### src/rtl/sad_buf_if.sv
// Serial pixel stream between a pixel source and the SAD buffer controller.
// The source owns valid/data and the controller owns ready.
interface sad_buf_if #(
    parameter int WIDTH = 8
);
    logic             pix_valid;
    logic [WIDTH-1:0] pix_in;
    logic             pix_ready;

    modport master (
        output pix_valid,
        output pix_in,
        input  pix_ready
    );

    modport slave (
        input  pix_valid,
        input  pix_in,
        output pix_ready
    );
endinterface

### src/rtl/sad_buf_ctrl.sv
// Loads one reference block and NUM_CAND candidate blocks into serial buffers
// and launches the SAD datapath once per candidate, reusing the reference buffer.
module sad_buf_ctrl #(
    parameter int WIDTH    = 8,
    parameter int BUF_SIZE = 80,
    parameter int CNT_W    = 7,
    parameter int NUM_CAND = 4,
    localparam int CAND_W  = (NUM_CAND > 1) ? $clog2(NUM_CAND) : 1
) (
    input  logic              clk,
    input  logic              rst,
    input  logic              start,
    sad_buf_if.slave          pix,
    input  logic              ref_full,
    input  logic              cand_full,
    output logic              ref_wr_en,
    output logic              cand_wr_en,
    output logic [WIDTH-1:0]  buf_data,
    output logic              ref_clr,
    output logic              cand_clr,
    output logic              sad_start,
    input  logic              sad_done,
    output logic [CAND_W-1:0] cand_idx,
    output logic              busy,
    output logic              done,
    output logic              err
);

    localparam logic [CNT_W-1:0]  BUF_CNT  = CNT_W'(BUF_SIZE);
    localparam logic [CAND_W-1:0] LAST_IDX = CAND_W'(NUM_CAND - 1);

    typedef enum logic [2:0] {
        IDLE      = 3'd0,
        CLR_ALL   = 3'd1,
        LOAD_REF  = 3'd2,
        LOAD_CAND = 3'd3,
        COMPUTE   = 3'd4,
        WAIT_SAD  = 3'd5,
        CLR_CAND  = 3'd6,
        FINISH    = 3'd7
    } state_t;

    state_t           state_r;
    logic [CNT_W-1:0] pix_cnt_r;
    logic             in_load_s;
    logic             cnt_full_s;
    logic             accept_s;

    // Ready/write strobes stay combinational so a pixel lands in the buffer the cycle it is offered.
    assign in_load_s     = (state_r == LOAD_REF) || (state_r == LOAD_CAND);
    assign cnt_full_s    = (pix_cnt_r >= BUF_CNT);
    assign pix.pix_ready = in_load_s && !cnt_full_s;
    assign accept_s      = pix.pix_valid && pix.pix_ready;
    assign ref_wr_en     = accept_s && (state_r == LOAD_REF);
    assign cand_wr_en    = accept_s && (state_r == LOAD_CAND);
    assign buf_data      = pix.pix_in;

    // Job sequencer: state, pixel/candidate counters and the registered control strobes.
    always_ff @(posedge clk) begin
        if (!rst) begin
            state_r   <= IDLE;
            pix_cnt_r <= {CNT_W{1'b0}};
            cand_idx  <= {CAND_W{1'b0}};
            sad_start <= 1'b0;
            done      <= 1'b0;
            busy      <= 1'b0;
            err       <= 1'b0;
            ref_clr   <= 1'b1;
            cand_clr  <= 1'b1;
        end else begin
            sad_start <= 1'b0;
            done      <= 1'b0;
            ref_clr   <= 1'b0;
            cand_clr  <= 1'b0;
            if (accept_s) begin
                pix_cnt_r <= pix_cnt_r + CNT_W'(1);
            end
            case (state_r)
                IDLE: begin
                    if (start) begin
                        state_r  <= CLR_ALL;
                        ref_clr  <= 1'b1;
                        cand_clr <= 1'b1;
                        busy     <= 1'b1;
                    end else begin
                        busy <= 1'b0;
                    end
                end
                CLR_ALL: begin
                    pix_cnt_r <= {CNT_W{1'b0}};
                    cand_idx  <= {CAND_W{1'b0}};
                    state_r   <= LOAD_REF;
                end
                LOAD_REF: begin
                    // A buffer that does not report full after exactly BUF_SIZE writes is flagged
                    // but the load keeps waiting for it rather than aborting the job.
                    if (cnt_full_s) begin
                        if (ref_full) begin
                            state_r   <= LOAD_CAND;
                            pix_cnt_r <= {CNT_W{1'b0}};
                        end else begin
                            err <= 1'b1;
                        end
                    end else if (ref_full) begin
                        err <= 1'b1;
                    end
                end
                LOAD_CAND: begin
                    if (cnt_full_s) begin
                        if (cand_full) begin
                            state_r   <= COMPUTE;
                            sad_start <= 1'b1;
                        end else begin
                            err <= 1'b1;
                        end
                    end else if (cand_full) begin
                        err <= 1'b1;
                    end
                end
                COMPUTE: begin
                    state_r <= WAIT_SAD;
                end
                WAIT_SAD: begin
                    if (sad_done) begin
                        if (cand_idx == LAST_IDX) begin
                            state_r <= FINISH;
                            done    <= 1'b1;
                        end else begin
                            state_r  <= CLR_CAND;
                            cand_clr <= 1'b1;
                        end
                    end
                end
                CLR_CAND: begin
                    pix_cnt_r <= {CNT_W{1'b0}};
                    cand_idx  <= cand_idx + CAND_W'(1);
                    state_r   <= LOAD_CAND;
                end
                FINISH: begin
                    state_r <= IDLE;
                    busy    <= 1'b0;
                end
                default: begin
                    state_r <= IDLE;
                    busy    <= 1'b0;
                end
            endcase
        end
    end

endmodule
### src/flat_wrapper.sv
// flat-port wrapper written by rule: the top's interface ports become plain ports
module sad_buf_ctrl_flat 
#(
    parameter int WIDTH    = 8,
    parameter int BUF_SIZE = 80,
    parameter int CNT_W    = 7,
    parameter int NUM_CAND = 4,
    localparam int CAND_W  = (NUM_CAND > 1) ? $clog2(NUM_CAND) : 1
)
  (clk, rst, start, ref_full, cand_full, ref_wr_en, cand_wr_en, buf_data, ref_clr, cand_clr, sad_start, sad_done, cand_idx, busy, done, err, pix_pix_valid, pix_pix_in, pix_pix_ready);
  sad_buf_if #(.WIDTH(WIDTH)) pix_i ();
  input  logic clk;
  input  logic rst;
  input  logic start;
  input  logic ref_full;
  input  logic cand_full;
  output logic ref_wr_en;
  output logic cand_wr_en;
  output logic [WIDTH-1:0] buf_data;
  output logic ref_clr;
  output logic cand_clr;
  output logic sad_start;
  input  logic sad_done;
  output logic [CAND_W-1:0] cand_idx;
  output logic busy;
  output logic done;
  output logic err;
  input wire logic [$bits(pix_i.pix_valid)-1:0] pix_pix_valid;
  input wire logic [$bits(pix_i.pix_in)-1:0] pix_pix_in;
  output wire logic [$bits(pix_i.pix_ready)-1:0] pix_pix_ready;
  assign pix_i.pix_valid = pix_pix_valid;
  assign pix_i.pix_in = pix_pix_in;
  assign pix_pix_ready = pix_i.pix_ready;
  sad_buf_ctrl #(.WIDTH(WIDTH), .BUF_SIZE(BUF_SIZE), .CNT_W(CNT_W), .NUM_CAND(NUM_CAND)) u_core (.clk(clk), .rst(rst), .start(start), .pix(pix_i), .ref_full(ref_full), .cand_full(cand_full), .ref_wr_en(ref_wr_en), .cand_wr_en(cand_wr_en), .buf_data(buf_data), .ref_clr(ref_clr), .cand_clr(cand_clr), .sad_start(sad_start), .sad_done(sad_done), .cand_idx(cand_idx), .busy(busy), .done(done), .err(err));
endmodule
### config.mk
export PLATFORM = asap7
export DESIGN_NAME = sad_buf_ctrl_flat
export DESIGN_NICKNAME = d
export VERILOG_FILES = /design/src/rtl/sad_buf_if.sv /design/src/rtl/sad_buf_ctrl.sv /design/src/flat_wrapper.sv
export SDC_FILE = /design/constraint.sdc
export NUM_CORES = 1
export LEC_CHECK = 0
export ABC_AREA = 0
export BUFFER_PORTS_ARGS = -buffer_cell BUFx4_ASAP7_75t_R
export CAP_MARGIN = 10
export CORE_ASPECT_RATIO = 0.6
export CORE_MARGIN = 1.5
export CORE_UTILIZATION = 51
export CORNER = BC
export CTS_CLUSTER_DIAMETER = 40
export DETAILED_ROUTE_END_ITERATION = 12
export PLACE_DENSITY = 0.8
export SLEW_MARGIN = 20
export SYNTH_ARGS = -nofsm -noshare
export SYNTH_HDL_FRONTEND = slang
export SYNTH_SLANG_ARGS = --single-unit
### constraint.sdc
# times in ps, capacitances in fF
create_clock -name clk -period 210 [get_ports clk]
set_clock_uncertainty 10 [all_clocks]
set_input_delay 21 -clock clk [delete_from_list [all_inputs] [get_ports clk]]
set_output_delay 21 -clock clk [all_outputs]
set_load 1 [all_outputs]
==> results.json, run 1 <==
{
  "synth_compound_area_share_pct": 26.0,
  "die_w_um": 9.79,
  "slew_viol_final": 0,
  "cts_tree": "built",
  "min_period_ps": 202,
  "rrSetupSlack_ps": 10,
  "io_buffers": 17,
  "m4WireLength_um": 29,
  "worstSetupPathType": "reg -> out",
  "timing.final.crit_share_pct": 96.0,
  "max_freq_ghz": 4.96,
  "die_y_um": 7.07,
  "whs_path_depth": 3,
  "ys_ff_latch": 18,
  "grt_pass1_wl_um": 462,
  "r2r_start": "u_core.pix_cnt_r[6]",
  "slowest_stage": "DFFHQNx1",
  "area_growth_syn_to_layout_pct": 19.8,
  "mostFrequentLayoutCells": "17 x BUFx4, 17 x DFFHQNx1, 13 x INVx1, 8 x AND3x1, 8 x OA21x2",
  "synth_flop_cell": "DFFHQNx1",
  "numCtsBuffers": 3,
  "reg2reg_depth": 4,
  "dieArea_sq_um": 69.2,
  "crit_arrival_ps": 171,
  "clock-sinks": 18,
  "max_slew_margin_pct": 76.9,
  "avgViaCountPerCell": 6.71,
  "fillCellCount": 137,
  "end_kind": "primary output",
  "p_leak_nw": 11.0,
  "min_to": "u_core.cand_idx[0]",
  "syn_avg_cell_area_sq_um": 0.122,
  "status": "finished clean",
  "nets": 151,
  "synth_xor_area_share_pct": 1.14,
  "gp_congestion": 0.465,
  "dp_hpwl_um": 214,
  "syn_inst": 116,
  "hold_viol": 0,
  "start_util_pct": 55.3,
  "drive_above_1_share_pct": 45.9,
  "postRouteWirelength_um": 276,
  "cp_cell_sequence": "INVx1, BUFx3, OR4x2, NOR2x1, BUFx4",
  "clockBufferDepth": 2,
  "ios": 34,
  "ys_types": 24,
  "synth_comb_area_leader": "compound AO/OA/AOI/OAI gates",
  "crit_fanout": 5,
  "rows": 14,
  "yosys.area_share.simple_pct": 24.0,
  "groute.usage.overall_pct": 5.16,
  "yosysSeqAreaShare_pct": 37.2,
  "rsz0062_at_grt": "false",
  "num_antenna_cells": 0,
  "m2_length_um": 105,
  "min_from": "rst",
  "r2r_end": "u_core.pix_cnt_r[1]",
  "critPathMaxStageDelay_ps": 44,
  "start_kind": "flip-flop",
  "detail-route-antenna-nets": 0,
  "drt_first_pass_iters": 3,
  "worstPathRequired_ps": 179,
  "max-cap-violations": 0,
  "route.detailed.drc": 0,
  "setup_viol": 0,
  "hold_path.class": "in -> reg",
  "yosys_warnings": 1,
  "drt_iter0_drc": 15,
  "coreArea_sq_um": 25.5,
  "clockRootBuffer": "BUFx2",
  "power_density_mw_per_mm2": 16900,
  "grt_pass1_vias": 1046,
  "htree_levels": 1,
  "wl_per_cell_um": 1.69,
  "wl_m3_um": 127,
  "grt_max_degree": 12,
  "overflow": 0,
  "setup-tns-final_ps": 0,
  "synthArstFlopShare_pct": 0,
  "synth_adder_area_share_pct": 0,
  "finalPower_mw": 0.285,
  "netlist_area_sq_um": 14.1,
  "worstMarginPinSlew_ps": 73.8,
  "vias": 1094,
  "clkTransAtPathRegs_ps": 24,
  "peakVddDrop_mv": 3.74,
  "syn_nets": 131,
  "insertion_delay_ps": 34
}
==> cell usage after synthesis (2+ instances only) <==
cell | count | share of area [%]
DFFHQNx1 | 18 | 37
INVx1 | 13 | 4.0
BUFx2 | 12 | 6.2
AND3x1 | 8 | 5.0
OA21x2 | 8 | 5.8
AO21x1 | 7 | 4.3
OA211x2 | 7 | 5.8
NAND2x1 | 6 | 3.7
OR2x2 | 6 | 3.7
OAI21x1 | 5 | 4.1
OR3x1 | 5 | 3.1
AND2x2 | 4 | 2.5
AOI21x1 | 4 | 3.3
AND5x1 | 2 | 1.7
NOR2x1 | 2 | 1.2
==> worst max-delay path: cells and delay by family (launching register included) <==
| kind | cells | cell delay (ps) |
|---|---|---|
| AND/OR/NAND/NOR | 2 | 46 |
| buffers and inverters | 3 | 46 |
| flip-flops | 1 | 44 |
==> through the flow <==
stage / cell area [sq um] / hold slack [ps] / util [%] / setup slack [ps] / std cells
2_1_floorplan: 14.1 / 14.7 / - / 28.6 / 116
3_3_place_gp: 16.1 / 32.0 / 63.0 / 13.2 / 153
3_5_place_dp: 16.1 / 32.0 / 63.0 / 10.6 / 153
4_1_cts: 16.8 / 7.42 / 65.8 / 0.0271 / 162
5_1_grt: 16.9 / 7.04 / 66.2 / 2.29 / 163
6_report: 16.9 / 7.82 / 66.2 / 8.35 / 163
==> registers in the layout, summed over array words and instances, names as in the netlist <==
name              cells
u_core.sad_start      1
u_core.busy           1
u_core.ref_clr        1
u_core.pix_cnt_r      7
u_core.cand_idx       2
u_core.state_r        3
u_core.cand_clr       1
u_core.err            1
u_core.done           1
==> layer usage <==
| metal | track usage (%) | part of all wire [%] | vias to the layer above |
|---|---|---|---|
| M7 | 0 | 0 | - |
| M6 | 0.0887 | 0 | 0 |
| M5 | 2.49 | 4.7 | 2 |
| M4 | 1.95 | 11 | 27 |
| M3 | 9.64 | 46 | 72 |
| M2 | 11.1 | 38 | 565 |
| M1 | - | - | 428 |
==> cell families (layout without fill, tap and decap cells) <==
kind of cell / Yosys count / in the layout
AND/OR/NAND/NOR: 37 / 37
AO/OA/AOI/OAI: 33 / 33
flip-flops: 18 / 18
buffers and inverters: 27 / 46
XOR/XNOR: 1 / 1
==> how the worst max path moves through the flow <==
stage                        startpoint             endpoint  slack [ps]  depth (start not counted)
finish                u_core.state_r[2]           cand_wr_en           8                          5
global route          u_core.state_r[2]            ref_wr_en           2                          5
CTS                 u_core.pix_cnt_r[5]           cand_wr_en        0.03                          5
detailed placement  u_core.pix_cnt_r[4]  u_core.pix_cnt_r[1]          11                          4
global placement    u_core.pix_cnt_r[4]  u_core.pix_cnt_r[1]          13                          4
floorplan           u_core.pix_cnt_r[4]  u_core.pix_cnt_r[2]          29                          5
==> cell type report <==
class / count / area (sq um) / share of cell area [%]
inverter: 14 / 0.627 / 3.71
multi-input combinational: 71 / 7.20 / 42.7
sequential: 18 / 5.26 / 31.2
clock buffer: 4 / 0.335 / 1.99
timing repair buffer: 28 / 2.64 / 15.6
tap: 28 / 0.816 / 4.84
==> power by group <==
part | leakage, nW | total, mW | switching, mW | internal, mW
Combinational | 7.83 | 0.0692 | 0.0321 | 0.0372
Sequential | 2.96 | 0.143 | 0.00511 | 0.137
Clock | 0.217 | 0.0734 | 0.0425 | 0.0308
Total | 11.0 | 0.285 | 0.0797 | 0.205
==> what timing repair did <==
action | in CTS | in global routing
resized for setup | 1 | 0
hold buffers | 4 | 0
pin swaps | 0 | 1
endpoints found under the hold margin | 4 | 0
setup buffers | 1 | 2
endpoints found under the setup margin | 2 | 2
No activity file was read; power rests on OpenSTA's default activity.
==> inputs of run 2 (changes only) <==
--- a/config.mk
+++ b/config.mk
@@ -8,13 +8,12 @@
 export ABC_AREA = 0
 export BUFFER_PORTS_ARGS = -buffer_cell BUFx4_ASAP7_75t_R
 export CAP_MARGIN = 10
-export CORE_ASPECT_RATIO = 0.6
 export CORE_MARGIN = 1.5
-export CORE_UTILIZATION = 51
+export CORE_UTILIZATION = 55
 export CORNER = BC
 export CTS_CLUSTER_DIAMETER = 40
 export DETAILED_ROUTE_END_ITERATION = 12
-export PLACE_DENSITY = 0.8
+export PLACE_DENSITY = 0.85
 export SLEW_MARGIN = 20
 export SYNTH_ARGS = -nofsm -noshare
 export SYNTH_HDL_FRONTEND = slang
==> constraint.sdc (replaced) <==
# times in ps, capacitances in fF
create_clock -name clk -period 250 [get_ports clk]
set_clock_uncertainty 10 [all_clocks]
set_input_delay 25 -clock clk [delete_from_list [all_inputs] [get_ports clk]]
set_output_delay 25 -clock clk [all_outputs]
set_load 1 [all_outputs]
==> results.json, run 2 (synthesis gave the netlist of run 1 again) <==
{
  "status": "finished clean",
  "worstMarginPinSlew_ps": 71.2,
  "drt_iter0_drc": 42,
  "grt_pass1_vias": 913,
  "gp_congestion": 0.507,
  "rows": 18,
  "top_usage_layer": "M2",
  "hold_path.class": "in -> reg",
  "largest_register_ffs": 7,
  "avgViaCountPerCell": 6.26,
  "drive_above_1_share_pct": 41.7,
  "clock-sinks": 18,
  "crit_fanout": 6,
  "top_register": "u_core.pix_cnt_r",
  "area_growth_syn_to_layout_pct": 16.5,
  "mostFrequentLayoutCell": "DFFHQNx1",
  "start_util_pct": 57.8,
  "coreArea_sq_um": 24.4,
  "htree_levels": 1,
  "clkTransAtPathRegs_ps": 23,
  "worstPathRequired_ps": 215,
  "grt_max_degree": 13,
  "post-cts-setup-buffer-count": 0,
  "clockBufferDepth": 2,
  "mostFrequentLayoutCells": "18 x DFFHQNx1, 17 x BUFx4, 13 x INVx1, 8 x AND3x1, 8 x OA21x2",
  "p_leak_nw": 10.1,
  "insertion_delay_ps": 33,
  "m2_usage_pct": 9.96,
  "top_regs": "u_core.pix_cnt_r x7, u_core.state_r x3, u_core.cand_idx x2",
  "postRouteWirelength_um": 247,
  "hold_viol": 0,
  "wl_per_cell_um": 1.52,
  "min_period_ps": 214,
  "start_kind": "flip-flop",
  "dieArea_sq_um": 65.0,
  "grt_use_m4_pct": 2.54,
  "groute.usage.overall_pct": 4.63,
  "setup-tns-final_ps": 0,
  "max_freq_ghz": 4.67,
  "max_slew_margin_pct": 77.8,
  "nets": 143,
  "max-cap-violations": 0,
  "cts_hold_buf": 0,
  "worstSetupPathType": "reg -> out",
  "cts_tree": "built",
  "drt_first_pass_iters": 2,
  "numCtsBuffers": 3,
  "vias": 1021,
  "crit_arrival_ps": 179,
  "dp_hpwl_um": 190,
  "die_y_um": 8.06,
  "detail-route-antenna-nets": 0,
  "end_kind": "primary output",
  "clockRootBuffer": "BUFx2",
  "slew_viol_final": 0,
  "cts_resized": 0,
  "io_buffers": 17,
  "use_m3_pct": 8.02,
  "overflow": 0,
  "ios": 34,
  "num_antenna_cells": 0,
  "timing.final.crit_share_pct": 85.7,
  "die_w_um": 8.06,
  "route.detailed.drc": 0,
  "setup_viol": 0,
  "power_density_mw_per_mm2": 14300,
  "peakVddDrop_mv": 5.43,
  "rsz0062_at_grt": "false",
  "grt_pass1_wl_um": 399,
  "finalPower_mw": 0.235
}
## run 2: cell types whose count changed in the layout (fill, tap and decap cells not counted), sizes merged
cell and delta:
BUF -8
## run 2: path summary, 6_finish.rpt
kind                            start             endpoint  slack, ps  cells after the start
setup / recovery  u_core.pix_cnt_r[4]           cand_wr_en         36                      4
hold / removal                  start       u_core.ref_clr          1                      2
setup reg to reg  u_core.pix_cnt_r[4]  u_core.pix_cnt_r[1]         42                      4
hold reg to reg   u_core.pix_cnt_r[0]  u_core.pix_cnt_r[0]         36                      2
## run 2: where the power goes
part / total (mW) / switching [mW] / internal (mW)
Combinational: 0.0514 / 0.0227 / 0.0287
Clock: 0.0608 / 0.0349 / 0.0259
Sequential: 0.123 / 0.00745 / 0.115
Total: 0.235 / 0.0650 / 0.170
## run 2: routing by layer
| metal | wire, um | share of wire (%) |
|---|---|---|
| M2 | 93 | 38 |
| M3 | 107 | 43 |
| M4 | 30 | 12 |
| M5 | 17 | 6.9 |
| M6 | 0 | 0 |
| M7 | 0 | 0 |
## run 2: cell type report
class	instances	area, sq um
Clock buffer	4	0.335
Inverter	14	0.627
Sequential cell	18	5.25
Tap cell	36	1.05
Fill cell	130	7.98
Multi-Input combinational cell	71	7.20
Timing Repair Buffer	20	1.97
## run 2: critical path, stage by stage (launching register included)
cell      delay [ps]
DFFHQNx1          53
AOI21x1           24
OR4x2             40
NOR2x1             9
BUFx4             19
## run 2: per-stage QoR
step	setup WS [ps]	instances	hold slack, ps	util [%]	area [sq um]
3_5_place_dp	39.7	157	34.8	65.4	16.0
5_1_grt	30.9	163	0.294	67.3	16.4
2_1_floorplan	68.6	116	18.7	-	14.1
4_1_cts	36.7	161	0.0611	66.7	16.3
3_3_place_gp	43.4	157	34.9	65.4	16.0
6_report	35.8	163	1.36	67.3	16.4
==> inputs of run 3 (changes only) <==
--- a/config.mk
+++ b/config.mk
@@ -5,15 +5,15 @@
 export SDC_FILE = /design/constraint.sdc
 export NUM_CORES = 1
 export LEC_CHECK = 0
-export ABC_AREA = 0
 export BUFFER_PORTS_ARGS = -buffer_cell BUFx4_ASAP7_75t_R
 export CAP_MARGIN = 10
 export CORE_MARGIN = 1.5
-export CORE_UTILIZATION = 55
+export CORE_UTILIZATION = 57
 export CORNER = BC
+export CTS_BUF_LIST = BUFx4_ASAP7_75t_R BUFx8_ASAP7_75t_R
 export CTS_CLUSTER_DIAMETER = 40
 export DETAILED_ROUTE_END_ITERATION = 12
-export PLACE_DENSITY = 0.85
+export PLACE_DENSITY = 0.87
 export SLEW_MARGIN = 20
 export SYNTH_ARGS = -nofsm -noshare
 export SYNTH_HDL_FRONTEND = slang
==> results.json, run 3 (synthesis gave the netlist of run 1 again) <==
{
  "status": "finished clean",
  "drt_first_pass_iters": 2,
  "multi_input_area_sq_um": 7.20,
  "htree_levels": 1,
  "max_freq_ghz": 4.60,
  "max_slew_margin_pct": 77.2,
  "top_register": "u_core.pix_cnt_r",
  "final_util_pct": 73.1,
  "io_buffers": 17,
  "drt_iter0_drc": 60,
  "vias": 1062,
  "die_y_um": 7.97,
  "timing.final.crit_share_pct": 87.0,
  "largest_register_ffs": 7,
  "start_util_pct": 62.5,
  "cts_tree": "built",
  "ios": 34,
  "setup_viol": 0,
  "max-cap-violations": 0,
  "fillCellCount": 116,
  "crit_arrival_ps": 183,
  "cts_resized": 0,
  "power_density_mw_per_mm2": 14400,
  "clock-sinks": 18,
  "grt_max_degree": 13,
  "end_kind": "primary output",
  "peakVddDrop_mv": 6.59,
  "crit_fanout": 6,
  "die_w_um": 7.97,
  "slew_viol_final": 0,
  "groute.usage.overall_pct": 5.29,
  "coreArea_sq_um": 22.6,
  "area_growth_syn_to_layout_pct": 17.0,
  "mostFrequentLayoutCells": "20 x BUFx4, 18 x DFFHQNx1, 13 x INVx1, 8 x AND3x1, 8 x OA21x2",
  "nets": 145,
  "numCtsBuffers": 3,
  "seqCellArea_sq_um": 5.25,
  "rsz0062_at_grt": "false",
  "detail-route-antenna-nets": 0,
  "avgViaCountPerCell": 6.56,
  "postRouteWirelength_um": 256,
  "worstSetupPathType": "reg -> out",
  "hold_path.class": "in -> reg",
  "top_regs": "u_core.pix_cnt_r x7, u_core.state_r x3, u_core.cand_idx x2",
  "dieArea_sq_um": 63.6,
  "worstPathRequired_ps": 215,
  "start_kind": "flip-flop",
  "num_antenna_cells": 0,
  "dp_hpwl_um": 193,
  "finalPower_mw": 0.237,
  "grt_pass1_wl_um": 433,
  "route.detailed.drc": 0,
  "p_leak_nw": 10.2,
  "wl_per_cell_um": 1.58,
  "insertion_delay_ps": 38,
  "clockBufferDepth": 2,
  "rows": 17,
  "setup-tns-final_ps": 0,
  "gp_congestion": 0.488,
  "timing.final.ws_setup_ps": 32.4,
  "clockRootBuffer": "BUFx4",
  "mostFrequentLayoutCell": "BUFx4",
  "clkTransAtPathRegs_ps": 15,
  "min_period_ps": 218,
  "worstMarginPinSlew_ps": 72.8,
  "pre_cts_ws_ps": 39.7,
  "grt_pass1_vias": 989,
  "drive_above_1_share_pct": 42.2,
  "rrSetupSlack_ps": 43,
  "overflow": 0,
  "hold_viol": 0
}
run 3: power breakdown:
part           switching (mW)  leakage (nW)  internal [mW]  total (mW)
registers             0.00747          2.91          0.116       0.124
logic                  0.0229          7.05         0.0292      0.0521
clock network          0.0328         0.228         0.0290      0.0617
total                  0.0631          10.2          0.174       0.237
run 3: critical path: stages (launching register included):
cell,delay [ps]
DFFHQNx1,51
AOI21x1,24
OR4x2,40
NOR2x1,9
BUFx4,19
run 3: metal layers:
metal	track usage (%)	wire [um]
M2	11.9	98
M3	9.77	116
M4	2.23	27
M5	2.13	14
M6	0	0
M7	0	0
run 3: layout make-up:
type	instances	share of cell area (%)
clock buffers	3	1.86
flip-flops and latches	18	31.8
multi-input cells	71	43.7
inverters	14	3.80
well taps	34	6.01
repair buffers	22	12.8
run 3: path summary, 6_finish.rpt:
kind | startpoint | cells past startpoint | end
worst min-delay path | rst | 3 | u_core.cand_idx[0]
worst max-delay path | u_core.pix_cnt_r[4] | 4 | cand_wr_en
worst max register to register | u_core.pix_cnt_r[4] | 4 | u_core.pix_cnt_r[1]
worst min register to register | u_core.pix_cnt_r[0] | 2 | u_core.pix_cnt_r[0]
run 3: metrics by stage:
step | hold slack (ps) | cells | instance area [sq um]
2_1_floorplan | 18.7 | 116 | 14.1
3_3_place_gp | 35.2 | 155 | 15.9
3_5_place_dp | 35.8 | 155 | 15.9
4_1_cts | 9.08 | 162 | 16.5
5_1_grt | 8.26 | 162 | 16.5
6_report | 9.16 | 162 | 16.5
run 3: repair_timing:
action                                 4_1_cts  5_1_grt
endpoints found under the hold margin        4        0
setup buffers                                0        0
hold buffers                                 4        0
